File: src/rtl/microwave_ctrl_gen.sv
// Microwave oven controller: one-hot keypad entry of a BCD MM:SS time, real-time
// countdown on 7-segment displays, pause/resume, DONE state and duty-cycled magnetron.
module microwave_ctrl_gen #(
    parameter int CLK_PER_SEC = 100,
    parameter int MIN_DIGITS  = 2,
    parameter int POWER_STEPS = 10
) (
    input  logic                    clock,
    input  logic                    reset,
    input  logic [9:0]              keypad,
    input  logic                    startn,
    input  logic                    stopn,
    input  logic                    clearn,
    input  logic                    door_closed,
    input  logic [3:0]              power_level,
    output logic [6:0]              sec_ones_segs,
    output logic [6:0]              sec_tens_segs,
    output logic [7*MIN_DIGITS-1:0] mins_segs,
    output logic                    mag_on,
    output logic                    done
);

    localparam int NDIG = 2 + MIN_DIGITS;
    localparam int PSW  = $clog2(CLK_PER_SEC);
    localparam int PW   = ($clog2(POWER_STEPS + 1) > 4) ? $clog2(POWER_STEPS + 1) : 4;
    localparam logic [6:0] SEG_ZERO = 7'h3F;

    typedef enum logic [1:0] {IDLE, COOKING, PAUSED, DONE} state_t;

    state_t               state, state_nx;
    logic [NDIG-1:0][3:0] tm, tm_nx, tm_dec;
    logic [PSW-1:0]       presc, presc_nx;
    logic [PW-1:0]        duty, duty_nx;
    logic [PW-1:0]        power, power_nx;
    logic [9:0]           key_prev;
    logic [3:0]           key_digit;
    logic                 key_event, key_single, tick, mag_nx;

    function automatic logic [6:0] seg7(input logic [3:0] d);
        case (d)
            4'd0:    seg7 = 7'h3F;
            4'd1:    seg7 = 7'h06;
            4'd2:    seg7 = 7'h5B;
            4'd3:    seg7 = 7'h4F;
            4'd4:    seg7 = 7'h66;
            4'd5:    seg7 = 7'h6D;
            4'd6:    seg7 = 7'h7D;
            4'd7:    seg7 = 7'h07;
            4'd8:    seg7 = 7'h7F;
            4'd9:    seg7 = 7'h6F;
            default: seg7 = 7'h00;
        endcase
    endfunction

    assign key_event  = (keypad != '0) && (key_prev == '0);
    assign key_single = ((keypad & (keypad - 10'd1)) == '0);
    assign tick       = (presc == PSW'(CLK_PER_SEC - 1));

    always_comb begin
        key_digit = 4'd0;
        for (int i = 0; i < 10; i++)
            if (keypad[i]) key_digit = 4'(i);
    end

    // Borrow ripples upward: seconds-tens wraps to 5, every other digit to 9.
    always_comb begin
        logic borrow;
        tm_dec = tm;
        borrow = 1'b1;
        for (int i = 0; i < NDIG; i++) begin
            if (borrow) begin
                if (tm[i] != 4'd0) begin
                    tm_dec[i] = tm[i] - 4'd1;
                    borrow    = 1'b0;
                end else begin
                    tm_dec[i] = (i == 1) ? 4'd5 : 4'd9;
                end
            end
        end
    end

    // NOTE: every variable gets a default before the case so no path can infer a latch.
    always_comb begin
        state_nx = state;
        tm_nx    = tm;
        presc_nx = presc;
        duty_nx  = duty;
        power_nx = power;
        if (!clearn) begin
            state_nx = IDLE;
            tm_nx    = '0;
            presc_nx = '0;
            duty_nx  = '0;
        end else begin
            case (state)
                IDLE: begin
                    if (key_event && key_single)
                        tm_nx = {tm[NDIG-2:0], key_digit};
                    // Start looks at the pre-shift time, so a same-cycle key cannot enable it.
                    if (!startn && door_closed && (tm != '0)) begin
                        state_nx = COOKING;
                        presc_nx = '0;
                        duty_nx  = '0;
                        power_nx = (power_level == 4'd0) ? PW'(POWER_STEPS) : PW'(power_level);
                    end
                end
                COOKING: begin
                    presc_nx = tick ? '0 : presc + PSW'(1);
                    if (tick) begin
                        tm_nx   = tm_dec;
                        duty_nx = (duty == PW'(POWER_STEPS - 1)) ? '0 : duty + PW'(1);
                    end
                    if (tick && ((tm == '0) || (tm_dec == '0))) begin
                        state_nx = DONE;
                        tm_nx    = '0;
                    end else if (!stopn || !door_closed) begin
                        state_nx = PAUSED;
                    end
                end
                PAUSED: begin
                    if (!startn && door_closed && stopn)
                        state_nx = COOKING;
                end
                DONE: begin
                    if (!door_closed) begin
                        state_nx = IDLE;
                        presc_nx = '0;
                    end
                end
                default: state_nx = IDLE;
            endcase
        end
        mag_nx = (state_nx == COOKING) && door_closed && (duty_nx < power_nx);
    end

    // NOTE: sequential state uses non-blocking assignments so every register samples pre-edge values.
    always_ff @(posedge clock) begin
        if (reset) begin
            state         <= IDLE;
            tm            <= '0;
            presc         <= '0;
            duty          <= '0;
            power         <= '0;
            key_prev      <= '0;
            sec_ones_segs <= SEG_ZERO;
            sec_tens_segs <= SEG_ZERO;
            mins_segs     <= {MIN_DIGITS{SEG_ZERO}};
            mag_on        <= 1'b0;
            done          <= 1'b0;
        end else begin
            state         <= state_nx;
            tm            <= tm_nx;
            presc         <= presc_nx;
            duty          <= duty_nx;
            power         <= power_nx;
            key_prev      <= keypad;
            sec_ones_segs <= seg7(tm_nx[0]);
            sec_tens_segs <= seg7(tm_nx[1]);
            for (int i = 0; i < MIN_DIGITS; i++)
                mins_segs[7*i +: 7] <= seg7(tm_nx[2+i]);
            mag_on        <= mag_nx;
            done          <= (state_nx == DONE);
        end
    end

endmodule
File: config.mk
export PLATFORM = asap7
export DESIGN_NAME = microwave_ctrl_gen
export DESIGN_NICKNAME = d
export VERILOG_FILES = /design/src/rtl/microwave_ctrl_gen.sv
export SDC_FILE = /design/constraint.sdc
export NUM_CORES = 1
export LEC_CHECK = 0
export ABC_AREA = 1
export ABC_CLOCK_PERIOD_IN_PS = 300
export BUFFER_PORTS_ARGS = -buffer_cell BUFx4_ASAP7_75t_R
export CAP_MARGIN = 25
export CORE_MARGIN = 1
export CORE_UTILIZATION = 27
export CORNER = BC
export CTS_CLUSTER_SIZE = 8
export DETAILED_ROUTE_END_ITERATION = 8
export SKIP_CTS_REPAIR_TIMING = 1
export SLEW_MARGIN = 25
export SYNTH_ARGS = -nofsm -noshare
export SYNTH_HDL_FRONTEND = slang
export SYNTH_SLANG_ARGS = --single-unit
File: constraint.sdc
# times in ps, capacitances in fF
create_clock -name clock -period 300 [get_ports clock]
set_clock_uncertainty 20 [all_clocks]
set_input_delay 30 -clock clock [delete_from_list [all_inputs] [get_ports clock]]
set_output_delay 30 -clock clock [all_outputs]
set_load 1 [all_outputs]
# Word-level counts from Yosys, hierarchy flattened
# Memory sizes are Yosys's and may differ from the RTL's. A register that Yosys moved wholly into a read port is not among the register bits.
# Cells that the tools add are included.
dict set report totals {
  ram_bits 0
  out_inout_bits 30
  romBits 448
  n_memories 4
  ff_bits 45
  latch_bits 0
  elab_cells 108
}
dict set report op_classes {
  bitwise 2
  n_div 0
  mul 0
  order_cmp 1
  n_addsub 7
  eq_ne 9
  mux 46
  n_reduce_logical 28
  n_shift 0
}
# name depth width rd rd_ports_with_merged_regs write_ports line_no
set memory_table {}
lappend memory_table {{(name not given)} 16 7 1 1 0 40} ;# case (d)
lappend memory_table {{(name not given)} 16 7 1 1 0 40}
lappend memory_table {{(name not given)} 16 7 1 1 0 40}
lappend memory_table {{(name not given)} 16 7 1 1 0 40}
# operator n
set op_table {}
lappend op_table {{2-to-1 mux 4 bit} 23}
lappend op_table {{2-to-1 mux 16 bit} 4}
lappend op_table {{zero test 16 bit} 2}
lappend op_table {{one-hot mux 16 bit (2 select lines)} 1}
lappend op_table {{2-to-1 mux 7 bit} 3}
lappend op_table {{one-hot mux 7 bit (3 select lines)} 1}
lappend op_table {{zero test 10 bit} 2}
lappend op_table {{nonzero test 16 bit} 1}
lappend op_table {{nonzero test 4 bit} 4}
lappend op_table {{subtractor 4 x 1 -> 4 bit (second input constant)} 4}
lappend op_table {{2-to-1 mux 2 bit} 6}
lappend op_table {{bitwise AND 10 bit} 1}
lappend op_table {{nonzero test 10 bit} 1}
lappend op_table {{subtractor 10 x 1 -> 10 bit (second input constant)} 1}
lappend op_table {{logical AND 1 bit} 8}
lappend op_table {{one-hot mux 2 bit (4 select lines)} 1}
lappend op_table {{one-hot mux 4 bit (2 select lines)} 1}
lappend op_table {{adder 7 x 1 -> 7 bit (second input constant)} 1}
lappend op_table {{== test 7 bit (second input constant)} 1}
lappend op_table {{== test 2 bit (second input constant)} 3}
lappend op_table {{2-to-1 mux 1 bit} 6}
lappend op_table {{adder 4 x 1 -> 4 bit (second input constant)} 1}
lappend op_table {{== test 2 x 1 -> 1 bit (second input constant)} 2}
lappend op_table {{== test 4 bit (second input constant)} 1}
lappend op_table {{10 further kinds} 14}

# Logic depth before layout (Yosys ltp)
# Gate-level depths: netlist (run 1).
dict set report logic_depth {
  word_depth 15
  depth_mapped 17
}

# Least setup slack after synthesis (run 1)
# Ideal clock, no wire load.
dict set report synth_path {
  path_kind {reg2reg}
  start {register tm[4] (netlist name)}
  end {register mins_segs[0]}
  setup_slack_ps -25.7
  t_arrival_ps 290.4
  n_path_buf 1
  period_less_slack_ps 325.7
  path_stages_with_launch 16
  t_required_ps 264.7
  cell_sequence {DFFHQNx1 BUFx6f NAND2x2 NOR2x2 NAND2x2 NOR2x2 AOI21x1 NOR2x1 NAND3x1 AOI21x1 NOR2x2 NAND2x1 AOI21x1 NAND2x2 AND2x4 NAND2x2}
}
dict set report synth_via {
  elab_chain_cells 11
}
# item line_no
set synth_lines {}
lappend synth_lines {{start, declared} 31} ;# logic [NDIG-1:0][3:0] tm, tm_nx, tm_dec;
lappend synth_lines {{start signal, assigned} 152} ;# tm <= tm_nx;
lappend synth_lines {{parallel branches: the longest is 9 deep, another holds subtractor 4 x 1 -> 4 bit} -}
lappend synth_lines {{one-hot mux 16 bit (2 select lines) *} 95} ;# case (state)
lappend synth_lines {{2-to-1 mux 16 bit *} 89} ;# if (!clearn) begin
lappend synth_lines {{end, declared} 18} ;# output logic [7*MIN_DIGITS-1:0] mins_segs,
# Mark *: on every way between the ends.
# A chain may end at the register's enable or synchronous reset.

# Worst setup path after layout (run 1)
dict set report layout_path {
  start {register tm[3] (netlist name)}
  end {register sec_tens_segs[6]}
}
dict set report layout_via {
  elab_chain_cells 12
}
# item line_no
set layout_lines {}
lappend layout_lines {{nonzero test 4 bit} 72} ;# if (tm[i] != 4'd0) begin
lappend layout_lines {{2-to-1 mux 1 bit (2 in series)} 72}
lappend layout_lines {{2-to-1 mux 1 bit (2 in series)} 71} ;# if (borrow) begin
lappend layout_lines {{2-to-1 mux 4 bit} 71}
lappend layout_lines {{zero test 16 bit} 113} ;# if (tick && ((tm == '0) || (tm_dec == '0))) begin
lappend layout_lines {{logical OR 1 bit} 113}
lappend layout_lines {{logical AND 1 bit} 113}
lappend layout_lines {{2-to-1 mux 16 bit} 113}
lappend layout_lines {{one-hot mux 16 bit (2 select lines) *} 95}
lappend layout_lines {{2-to-1 mux 16 bit *} 89}
lappend layout_lines {{end, declared} 17} ;# output logic [6:0] sec_tens_segs,
# Mark *: on every way between the ends. The rest lies on a longest branch, timed or not.

==> results of run 1 <==
==> through the flow <==
stage / utilization, % / cell area (um2)
after global placement: 32.8 / 105
after detailed placement: 32.8 / 105
after global routing: 34.5 / 111
after floorplan: - / 87.8
after CTS: 33.4 / 107
final: 34.5 / 111
==> cell type report <==
class	count	area [um2]
inverters	136	6.08
well taps	132	3.85
clock inverters	6	0.612
flip-flops and latches	73	21.3
fillers	1573	210
multi-input cells	546	57.7
clock buffers	10	1.15
repair buffers	212	19.9
==> state kept, by name, summed over array words and instances (netlist names) <==
signal / flops
mag_on: 1
key_prev: 10
presc: 7
tm: 16
duty: 4
state: 2
mins_segs: 14
done: 1
sec_ones_segs: 7
sec_tens_segs: 7
power: 4
==> worst max-delay path: stages (launching register included) <==
cell and delay (ps):
DFFHQNx2 46, NAND2x1 13, NOR2x1 17, NAND2x2 20
NOR2x2 18, AOI21x1 13, NOR2x1 14, NAND3x1 13
AOI21x1 22, BUFx3 21, NOR3x1 8, OAI21x1 16
BUFx6f 20, OAI21x1 10, NAND2x1 8, AOI21x1 10
==> Yosys cell counts (2+ instances only) <==
| cell | number | share of area (%) |
|---|---|---|
| INVx1 | 131 | 6.5 |
| NOR2x1 | 108 | 11 |
| NAND2x1 | 101 | 10 |
| OAI21x1 | 79 | 11 |
| AOI21x1 | 74 | 9.9 |
| DFFHQNx1 | 73 | 24 |
| AND2x2 | 40 | 4.0 |
| AO21x1 | 29 | 2.9 |
| BUFx2 | 22 | 1.8 |
| AND3x1 | 17 | 1.7 |
| NAND3x1 | 13 | 2.4 |
| OA21x2 | 13 | 1.5 |
| NAND2x2 | 10 | 1.7 |
| NOR2x2 | 9 | 1.5 |
| NOR3x1 | 9 | 1.6 |
| XOR2x2 | 9 | 1.6 |
| AOI22x1 | 8 | 1.3 |
| BUFx3 | 6 | 0.60 |
| INVx2 | 5 | 0.33 |
| OR2x2 | 5 | 0.50 |
| AOI211x1 | 4 | 0.80 |
| BUFx4f | 4 | 0.53 |
| OA211x2 | 4 | 0.53 |
| BUFx6f | 3 | 0.50 |
| MAJx2 | 3 | 0.45 |
| OR3x1 | 3 | 0.30 |
| AND4x1 | 2 | 0.23 |
| OR4x1 | 2 | 0.23 |
==> cell families after synthesis <==
family,Yosys count,synth area share (%)
simple gates,322,35.7
compound gates,212,27.6
buf+inv,171,10.3
flops,73,24.3
xor+xnor,9,1.65
fa+ha+maj,3,0.449
==> power breakdown <==
| group | total, mW | switching, mW | internal [mW] |
|---|---|---|---|
| logic | 0.0791 | 0.0442 | 0.0348 |
| clock network | 0.265 | 0.155 | 0.110 |
| registers | 0.368 | 0.00273 | 0.366 |
| total | 0.712 | 0.202 | 0.511 |
==> worst paths after layout <==
check / end / slack [ps] / depth (start not counted)
worst max register to register: sec_tens_segs[6] / -9 / 15
worst min-delay path: key_prev[6] / 4 / 4
worst max-delay path: sec_tens_segs[6] / -9 / 15
worst min register to register: presc[1] / 28 / 2
==> per-layer routing <==
metal	vias up	routed length [um]
M2	3645	811
M1	2862	-
M5	0	52
M6	0	0
M4	44	102
M3	237	954
M7	-	0
==> impl_metrics.env, run 1 <==
export IMPL_n_antenna_cell=0
export IMPL_grt_overflow_total=0
export IMPL_startpoint="tm[3]"
export IMPL_finalWirelength_mm=1.92
export IMPL_grt_util_m3_pct=12.0
export IMPL_ys_types=32
export IMPL_synthArstFlopShare_pct=0
export IMPL_p_leak_nw=87.2
export IMPL_grt_max_degree=18
export IMPL_max_cap_violations=0
export IMPL_vdd_drop_max_v=0.00217
export IMPL_cts_tree="done"
export IMPL_slew_headroom_pct=65.0
export IMPL_grt_pass1_vias=6232
export IMPL_startpoint_type="register"
export IMPL_required_ps=316
export IMPL_cts_inserted_buffers=9
export IMPL_routedWlPerCell_um=1.72
export IMPL_timing_hold_worst_start="keypad[6]"
export IMPL_fin_crit_ps=309
export IMPL_holdWs_ps=4.30
export IMPL_grt_total_usage_pct=5.94
export IMPL_finalMaxSlewViolations=0
export IMPL_p_total_uw=712
export IMPL_cts_buffer_depth=2
export IMPL_fp_dieW_um=20.0
export IMPL_dr_first_iter_drc_count=108
export IMPL_grt_pass1_wl_mm=3.05
export IMPL_dr_pass1_iters=4
export IMPL_synth_nets=810
export IMPL_initial_core_util_pct=27.3
export IMPL_m2_usage_pct=13.8
export IMPL_worst_slack_ps=-8.95
export IMPL_hold_path_class="in -> reg"
export IMPL_tightest_slew_ps=112
export IMPL_nNetsFinal=998
export IMPL_coreArea_um2=320
export IMPL_fmax_mhz=3240
export IMPL_fin_crit_sh_pct=103
export IMPL_gp_routability_congestion=0.558
export IMPL_die_height_um=20.0
export IMPL_syn_to_final_growth_pct=26.3
export IMPL_dieArea_um2=400
export IMPL_cts_sinks=73
export IMPL_grt_setup_unrepaired="yes"
export IMPL_layout_drive_gt1_share_pct=34.4
export IMPL_root_buffer="BUFx4"
export IMPL_ys_ff_latch=73
export IMPL_dp_cells=1061
export IMPL_ios=50
export IMPL_outcome="finished, violations left"
export IMPL_worst_endpoint_arrival_ps=325
export IMPL_violations="negative setup slack"
export IMPL_clk_latency_ps=51
export IMPL_setup_violations=7
export IMPL_dp_slack_ps=-8.70
export IMPL_r2r_start="tm[3]"
export IMPL_via_per_inst=6.09
export IMPL_power_density_nw_per_um2=6440
export IMPL_hold_viol=0
export IMPL_place_hpwl_mm=1.56
export IMPL_htree_levels=3
export IMPL_grt_busiest_layer="M2"
export IMPL_crit_type="reg -> reg"
export IMPL_fin_setup_tns_ps=-29.1
export IMPL_mostFrequentLayoutCells="INVx1 (127), BUFx3 (124), NOR2x1 (105), NAND2x1 (100), OAI21x1 (79)"
export IMPL_synth_cells=790
export IMPL_yosys_warnings=1
export IMPL_synth_flop_cell="DFFHQNx1"
export IMPL_vias=6788
export IMPL_cp_end_kind="register"
export IMPL_instances_no_fill=1115
export IMPL_grtUsagem4_pct=1.25
export IMPL_synth_area_um2=87.6
export IMPL_path_max_fanout=5
export IMPL_yosysSeqAreaShare_pct=24.3
export IMPL_cts_clk_slew_worst_paths_ps=22
export IMPL_final_common_cell="INVx1"
export IMPL_syn_area_per_cell_um2=0.111
export IMPL_rows=66
export IMPL_drc=0
export IMPL_port_buffers=49
export IMPL_antenna_left=0
Note: power is estimated with default switching activity, not from simulation.
==> run 2, diff against run 1 <==
Settings changed: MAX_ROUTING_LAYER from default to M5.
==> run 2 against run 1 <==
The flow still finishes with violations (negative setup slack). Final cell count increased by 1.3%. Worst setup slack improved by 1.5 ps. Worst hold slack is essentially flat. Critical path depth up 1. Sequential power is essentially flat. Critical endpoint unchanged. Final area up 2.0%. Largest cell class unchanged. Die area stayed put. Sequential cell count is the same.
==> impl_metrics.env, run 2 (synthesis results as in run 1) <==
export IMPL_min_delay_worst_endpoint="key_prev[6]"
export IMPL_tightest_slew_ps=112
export IMPL_place_hpwl_mm=1.58
export IMPL_coreArea_um2=320
export IMPL_vias=6815
export IMPL_timing_hold_worst_start="keypad[6]"
export IMPL_htree_levels=3
export IMPL_drt_m2_wl_um=813
export IMPL_placed_cell_area_um2=105
export IMPL_via_per_inst=6.04
export IMPL_max_cap_violations=0
export IMPL_layout_drive_gt1_share_pct=35.7
export IMPL_cp_end_kind="register"
export IMPL_cts_tree="done"
export IMPL_reg2regPathDepth=16
export IMPL_finalMaxSlewViolations=0
export IMPL_p_int_uw=626
export IMPL_routedWlPerCell_um=1.73
export IMPL_startpoint_type="register"
export IMPL_fin_setup_tns_ps=-14.1
export IMPL_grt_pass1_wl_mm=3.12
export IMPL_die_height_um=20.0
export IMPL_grt_pass1_vias=6405
export IMPL_clk_latency_ps=50
export IMPL_vdd_drop_max_v=0.00293
export IMPL_grt_max_degree=18
export IMPL_p_leak_nw=89.5
export IMPL_worst_slack_ps=-7.46
export IMPL_hold_path_class="in -> reg"
export IMPL_top_register="tm"
export IMPL_path_max_fanout=5
export IMPL_largest_reg_flops=16
export IMPL_ios=50
export IMPL_reg_top3="tm (16), mins_segs (14), key_prev (10)"
export IMPL_root_buffer="BUFx4"
export IMPL_power_density_nw_per_um2=7280
export IMPL_grt_total_usage_pct=7.90
export IMPL_violations="negative setup slack"
export IMPL_mostFrequentLayoutCells="BUFx3 (135), INVx1 (126), NOR2x1 (104), NAND2x1 (98), OAI21x1 (79)"
export IMPL_grt_overflow_total=0
export IMPL_port_buffers=49
export IMPL_fmax_mhz=3250
export IMPL_dr_pass1_iters=4
export IMPL_cts_inserted_buffers=9
export IMPL_combPwrFrac_pct=9.7
export IMPL_cts_sinks=73
export IMPL_fin_crit_sh_pct=102
export IMPL_rows=66
export IMPL_fp_dieW_um=20.0
export IMPL_switching_share_pct=23.7
export IMPL_syn_to_final_growth_pct=28.8
export IMPL_setup_violations=5
export IMPL_min_delay_path_depth=4
export IMPL_final_common_cell="BUFx3"
export IMPL_antenna_left=0
export IMPL_outcome="finished, violations left"
export IMPL_seq_power_share_pct=44.9
export IMPL_dieArea_um2=400
export IMPL_hold_viol=0
export IMPL_dr_wl_m3_um=982
export IMPL_worst_endpoint_arrival_ps=324
export IMPL_r2r_start="tm[3]"
export IMPL_m4WireLength_um=110
export IMPL_initial_core_util_pct=27.3
export IMPL_rrSetupSlack_ps=-7
export IMPL_gp_routability_congestion=0.618
export IMPL_timing_rr_end="sec_tens_segs[6]"
export IMPL_slew_headroom_pct=65.1
export IMPL_fin_crit_ps=307
export IMPL_nNetsFinal=1012
export IMPL_cts_clk_slew_worst_paths_ps=20
export IMPL_cts_buffer_depth=2
export IMPL_crit_type="reg -> reg"
export IMPL_grt_setup_unrepaired="yes"
export IMPL_instances_no_fill=1129
export IMPL_clkPwrFrac_pct=45.4
export IMPL_required_ps=317
export IMPL_n_antenna_cell=0
export IMPL_power_net_switching_uw=195
export IMPL_dr_first_iter_drc_count=98
export IMPL_drc=0
export IMPL_postLayoutCoreUtil_pct=35.2
export IMPL_dp_cells=1062
export IMPL_finalWirelength_mm=1.96
export IMPL_p_total_uw=821
export IMPL_post_route_cell_area_um2=113
-- run 2: through the flow --
stage               hold slack [ps]  setup slack (ps)
floorplan                      12.2             -25.7
global placement               27.7             -7.83
detailed placement             28.3             -7.17
CTS                           -20.9             -10.6
global route                   1.36             -15.5
finish                         4.28             -7.46
-- run 2: how the worst max path moves through the flow --
stage	slack, ps	depth (start not counted)	start	to
finish	-7	16	tm[3]	sec_tens_segs[6]
global route	-16	16	tm[3]	sec_tens_segs[6]
CTS	-11	15	tm[3]	mins_segs[6]
detailed placement	-7	15	tm[3]	mins_segs[3]
global placement	-8	14	tm[3]	mins_segs[0]
floorplan	-26	15	tm[4]	mins_segs[0]
-- run 2: layout make-up --
class                   instances  area [um2]
flip-flops and latches         73        21.3
repair buffers                226        21.1
inverters                     136        6.09
fillers                      1547         208
clock inverters                 2       0.204
clock buffers                  14        2.46
multi-input cells             546        57.8
well taps                     132        3.85
-- run 2: power groups by stage --
stage / combinational [mW] / sequential [mW] / clock, mW
global route: 0.0833 / 0.368 / 0.388
CTS: 0.0730 / 0.369 / 0.378
global placement: 0.0727 / 0.383 / 0
detailed placement: 0.0727 / 0.383 / 0
floorplan: 0.0506 / 0.383 / 0
finish: 0.0797 / 0.369 / 0.373
-- run 2: layer usage --
metal  global-route usage, %  vias to the layer above  part of all wire [%]
M1                         -                     2890                     -
M2                      14.0                     3665                    42
M3                      12.4                      217                    50
M4                      1.26                       43                   5.6
M5                      1.65                        0                   2.5
M6                         -                        0                     0
M7                         -                        -                     0
-- run 2: worst max-delay path: stages, from the launching register on --
cell and delay [ps]:
DFFHQNx2 45, NAND2x1 13, NOR2x1 19, NAND2x2 20, BUFx6f 16, NOR2x2 7, OAI21x1 11, NOR2x1 12
NAND3x1 15, AOI21x1 20, BUFx3 20, NOR3x1 9, OAI21x1 16, BUFx6f 20, OAI21x1 9, NAND2x1 9
AOI21x1 10
==> run 3, diff against run 2 <==
Settings changed: ABC_AREA 1 to default.
==> run 3 against run 2 <==
The flow now finishes without violations. Utilization shrank 1.9 points. Final area shrank 25%. Clock power shrank 38%. Total power shrank 20%. Non-clock buffer count shrank 90. Maximum frequency grew 4.8%. Global-route usage shrank 0.22 points. Count of clock-buffer cells in the layout shrank 1. Largest power group is now registers.
==> impl_metrics.env, run 3 <==
export IMPL_outcome="finished clean"
export IMPL_dr_pass1_iters=4
export IMPL_synth_flop_cell="DFFHQNx1"
export IMPL_yosys_warnings=1
export IMPL_synthXorXnorAreaFrac_pct=2.06
export IMPL_vdd_drop_max_v=0.00234
export IMPL_crit_type="reg -> reg"
export IMPL_yosysTopAreaCell="DFFHQNx1"
export IMPL_ys_ff_latch=73
export IMPL_p_leak_nw=65.7
export IMPL_tightest_slew_ps=81.2
export IMPL_hold_path_class="in -> reg"
export IMPL_yosysMostFrequentCell="DFFHQNx1"
export IMPL_placed_cell_area_um2=82.1
export IMPL_max_cap_violations=0
export IMPL_mostFrequentLayoutCells="DFFHQNx1 (73), INVx1 (69), BUFx3 (62), AND2x2 (60), BUFx4 (58)"
export IMPL_hold_viol=0
export IMPL_drc=0
export IMPL_grt_max_degree=27
export IMPL_required_ps=319
export IMPL_port_buffers=49
export IMPL_synth_area_um2=69.9
export IMPL_fin_crit_ps=294
export IMPL_gp_routability_congestion=0.636
export IMPL_dr_first_iter_drc_count=125
export IMPL_die_height_um=18.1
export IMPL_synth_nets=597
export IMPL_synth_comb_area_leader="simple AND/OR/NAND/NOR gates"
export IMPL_grt_overflow_total=0
export IMPL_power_net_switching_uw=157
export IMPL_path_max_fanout=6
export IMPL_drt_m2_wl_um=670
export IMPL_p_total_uw=654
export IMPL_grt_setup_unrepaired="no"
export IMPL_root_buffer="BUFx4"
export IMPL_cts_buffer_depth=2
export IMPL_cts_clk_slew_worst_paths_ps=17
export IMPL_place_hpwl_mm=1.24
export IMPL_syn_area_per_cell_um2=0.121
export IMPL_m4WireLength_um=137
export IMPL_setup_violations=0
export IMPL_finalMaxSlewViolations=0
export IMPL_post_route_cell_area_um2=85.1
export IMPL_initial_core_util_pct=27.4
export IMPL_worst_endpoint_arrival_ps=312
export IMPL_fmax_mhz=3410
export IMPL_postLayoutCoreUtil_pct=33.3
export IMPL_finalWirelength_mm=1.59
export IMPL_cp_slowest_cell="DFFHQNx1"
export IMPL_rows=59
export IMPL_cts_tree="done"
export IMPL_final_common_cell="DFFHQNx1"
export IMPL_crit_path_max_incr_delay_ps=46
export IMPL_p_int_uw=497
export IMPL_yosys_area_share_adder_pct=0.188
export IMPL_netlist_area_leader_share_pct=30.4
export IMPL_grt_total_usage_pct=7.68
export IMPL_vias=5530
export IMPL_grt_pass1_wl_mm=2.48
export IMPL_n_antenna_cell=0
export IMPL_coreArea_um2=255
export IMPL_synth_cells=577
export IMPL_clk_latency_ps=49
export IMPL_synthArstFlopShare_pct=0
export IMPL_fin_crit_sh_pct=97.8
export IMPL_htree_levels=3
export IMPL_startpoint_type="register"
export IMPL_cp_end_kind="register"
export IMPL_switching_share_pct=24.0
export IMPL_via_per_inst=6.75
export IMPL_clkPwrFrac_pct=35.5
export IMPL_dr_wl_m3_um=739
export IMPL_power_density_nw_per_um2=7680
export IMPL_syn_to_final_growth_pct=21.7
export IMPL_nNetsFinal=717
export IMPL_reg_top3="tm (16), mins_segs (14), key_prev (10)"
export IMPL_cts_sinks=73
export IMPL_routedWlPerCell_um=1.94
export IMPL_synth_compound_area_share_pct=23.3
export IMPL_synth_simple_area_share_pct=36.3
export IMPL_highest_layer="M5"
export IMPL_largest_reg_flops=16
export IMPL_seq_power_share_pct=56.2
export IMPL_synth_common_cells="DFFHQNx1 (73), INVx1 (69), AND2x2 (60)"
export IMPL_grt_pass1_vias=5099
export IMPL_combPwrFrac_pct=8.2
export IMPL_slew_headroom_pct=74.6
export IMPL_dieArea_um2=327
export IMPL_yosysSeqAreaShare_pct=30.4
export IMPL_path_cells="AND4x1, BUFx3, NAND2x1, XNOR2x2, AO32x1, AOI21x1, AO221x2, OA211x2, AOI211x1"
export IMPL_synth_area_leaders="DFFHQNx1 (30%), AND2x2 (7.5%), AO21x1 (5.4%)"
export IMPL_cts_inserted_buffers=9
export IMPL_layout_drive_gt1_share_pct=40.7
export IMPL_n_fill_cell=1234
export IMPL_top_register="tm"
export IMPL_antenna_left=0
export IMPL_ys_types=44
export IMPL_ios=50
export IMPL_fp_dieW_um=18.1
run 3: worst paths after layout:
check / from / endpoint / slack [ps] / cells after the start
setup reg to reg: tm[4] / mins_segs[10] / 6 / 9
hold / removal: power_level[0] / power[0] / 3 / 4
setup / recovery: tm[4] / mins_segs[10] / 6 / 9
hold reg to reg: power[1] / power[1] / 30 / 2
run 3: cells by family (layout without fill, tap and decap cells):
group	after synthesis	after routing
compound gates	138	138
xor+xnor	9	9
fa+ha+maj	1	1
buf+inv	96	220
flops	73	73
simple gates	260	260
run 3: worst max-delay path: cells and delay by family, from the launching register on:
| family | cells | cell delay [ps] |
|---|---|---|
| buffers and inverters | 1 | 20 |
| and+or+nand+nor | 2 | 45 |
| AOI/OAI and AO/OA | 5 | 125 |
| xor gates and xnor gates | 1 | 23 |
| DFF | 1 | 46 |
run 3: metrics by stage:
step / setup TNS [ps] / instances / hold WS, ps / worst slack (ps)
after floorplan: 0 / 577 / 13.0 / 8.39
after global placement: -1.64 / 784 / 28.4 / -0.922
after detailed placement: -13.8 / 784 / 28.1 / -3.90
after CTS: 0 / 799 / -21.4 / 11.0
after global routing: 0 / 819 / 0.716 / 1.62
final: 0 / 819 / 2.74 / 6.49
run 3: per-layer routing:
| layer | vias up | track usage, % |
|---|---|---|
| M2 | 2940 | 14.1 |
| M4 | 41 | 1.90 |
| M7 | - | - |
| M6 | 0 | - |
| M1 | 2291 | - |
| M3 | 258 | 11.1 |
| M5 | 0 | 1.73 |
run 3: cell type report:
cell class / count / area [um2] / area share (%)
Timing Repair Buffer: 136 / 12.6 / 14.8
Multi-Input combinational cell: 408 / 43.2 / 50.8
Clock buffer: 13 / 1.34 / 1.58
Tap cell: 118 / 3.44 / 4.04
Sequential cell: 73 / 21.3 / 25.0
Clock inverter: 2 / 0.146 / 0.171
Inverter: 69 / 3.02 / 3.55
run 3: power by group through the flow:
stage	sequential (mW)	combinational [mW]	clock, mW
2_1_floorplan	0.381	0.0278	0
3_3_place_gp	0.381	0.0487	0
3_5_place_dp	0.381	0.0489	0
4_1_cts	0.368	0.0489	0.237
5_1_grt	0.367	0.0566	0.247
6_report	0.368	0.0539	0.232
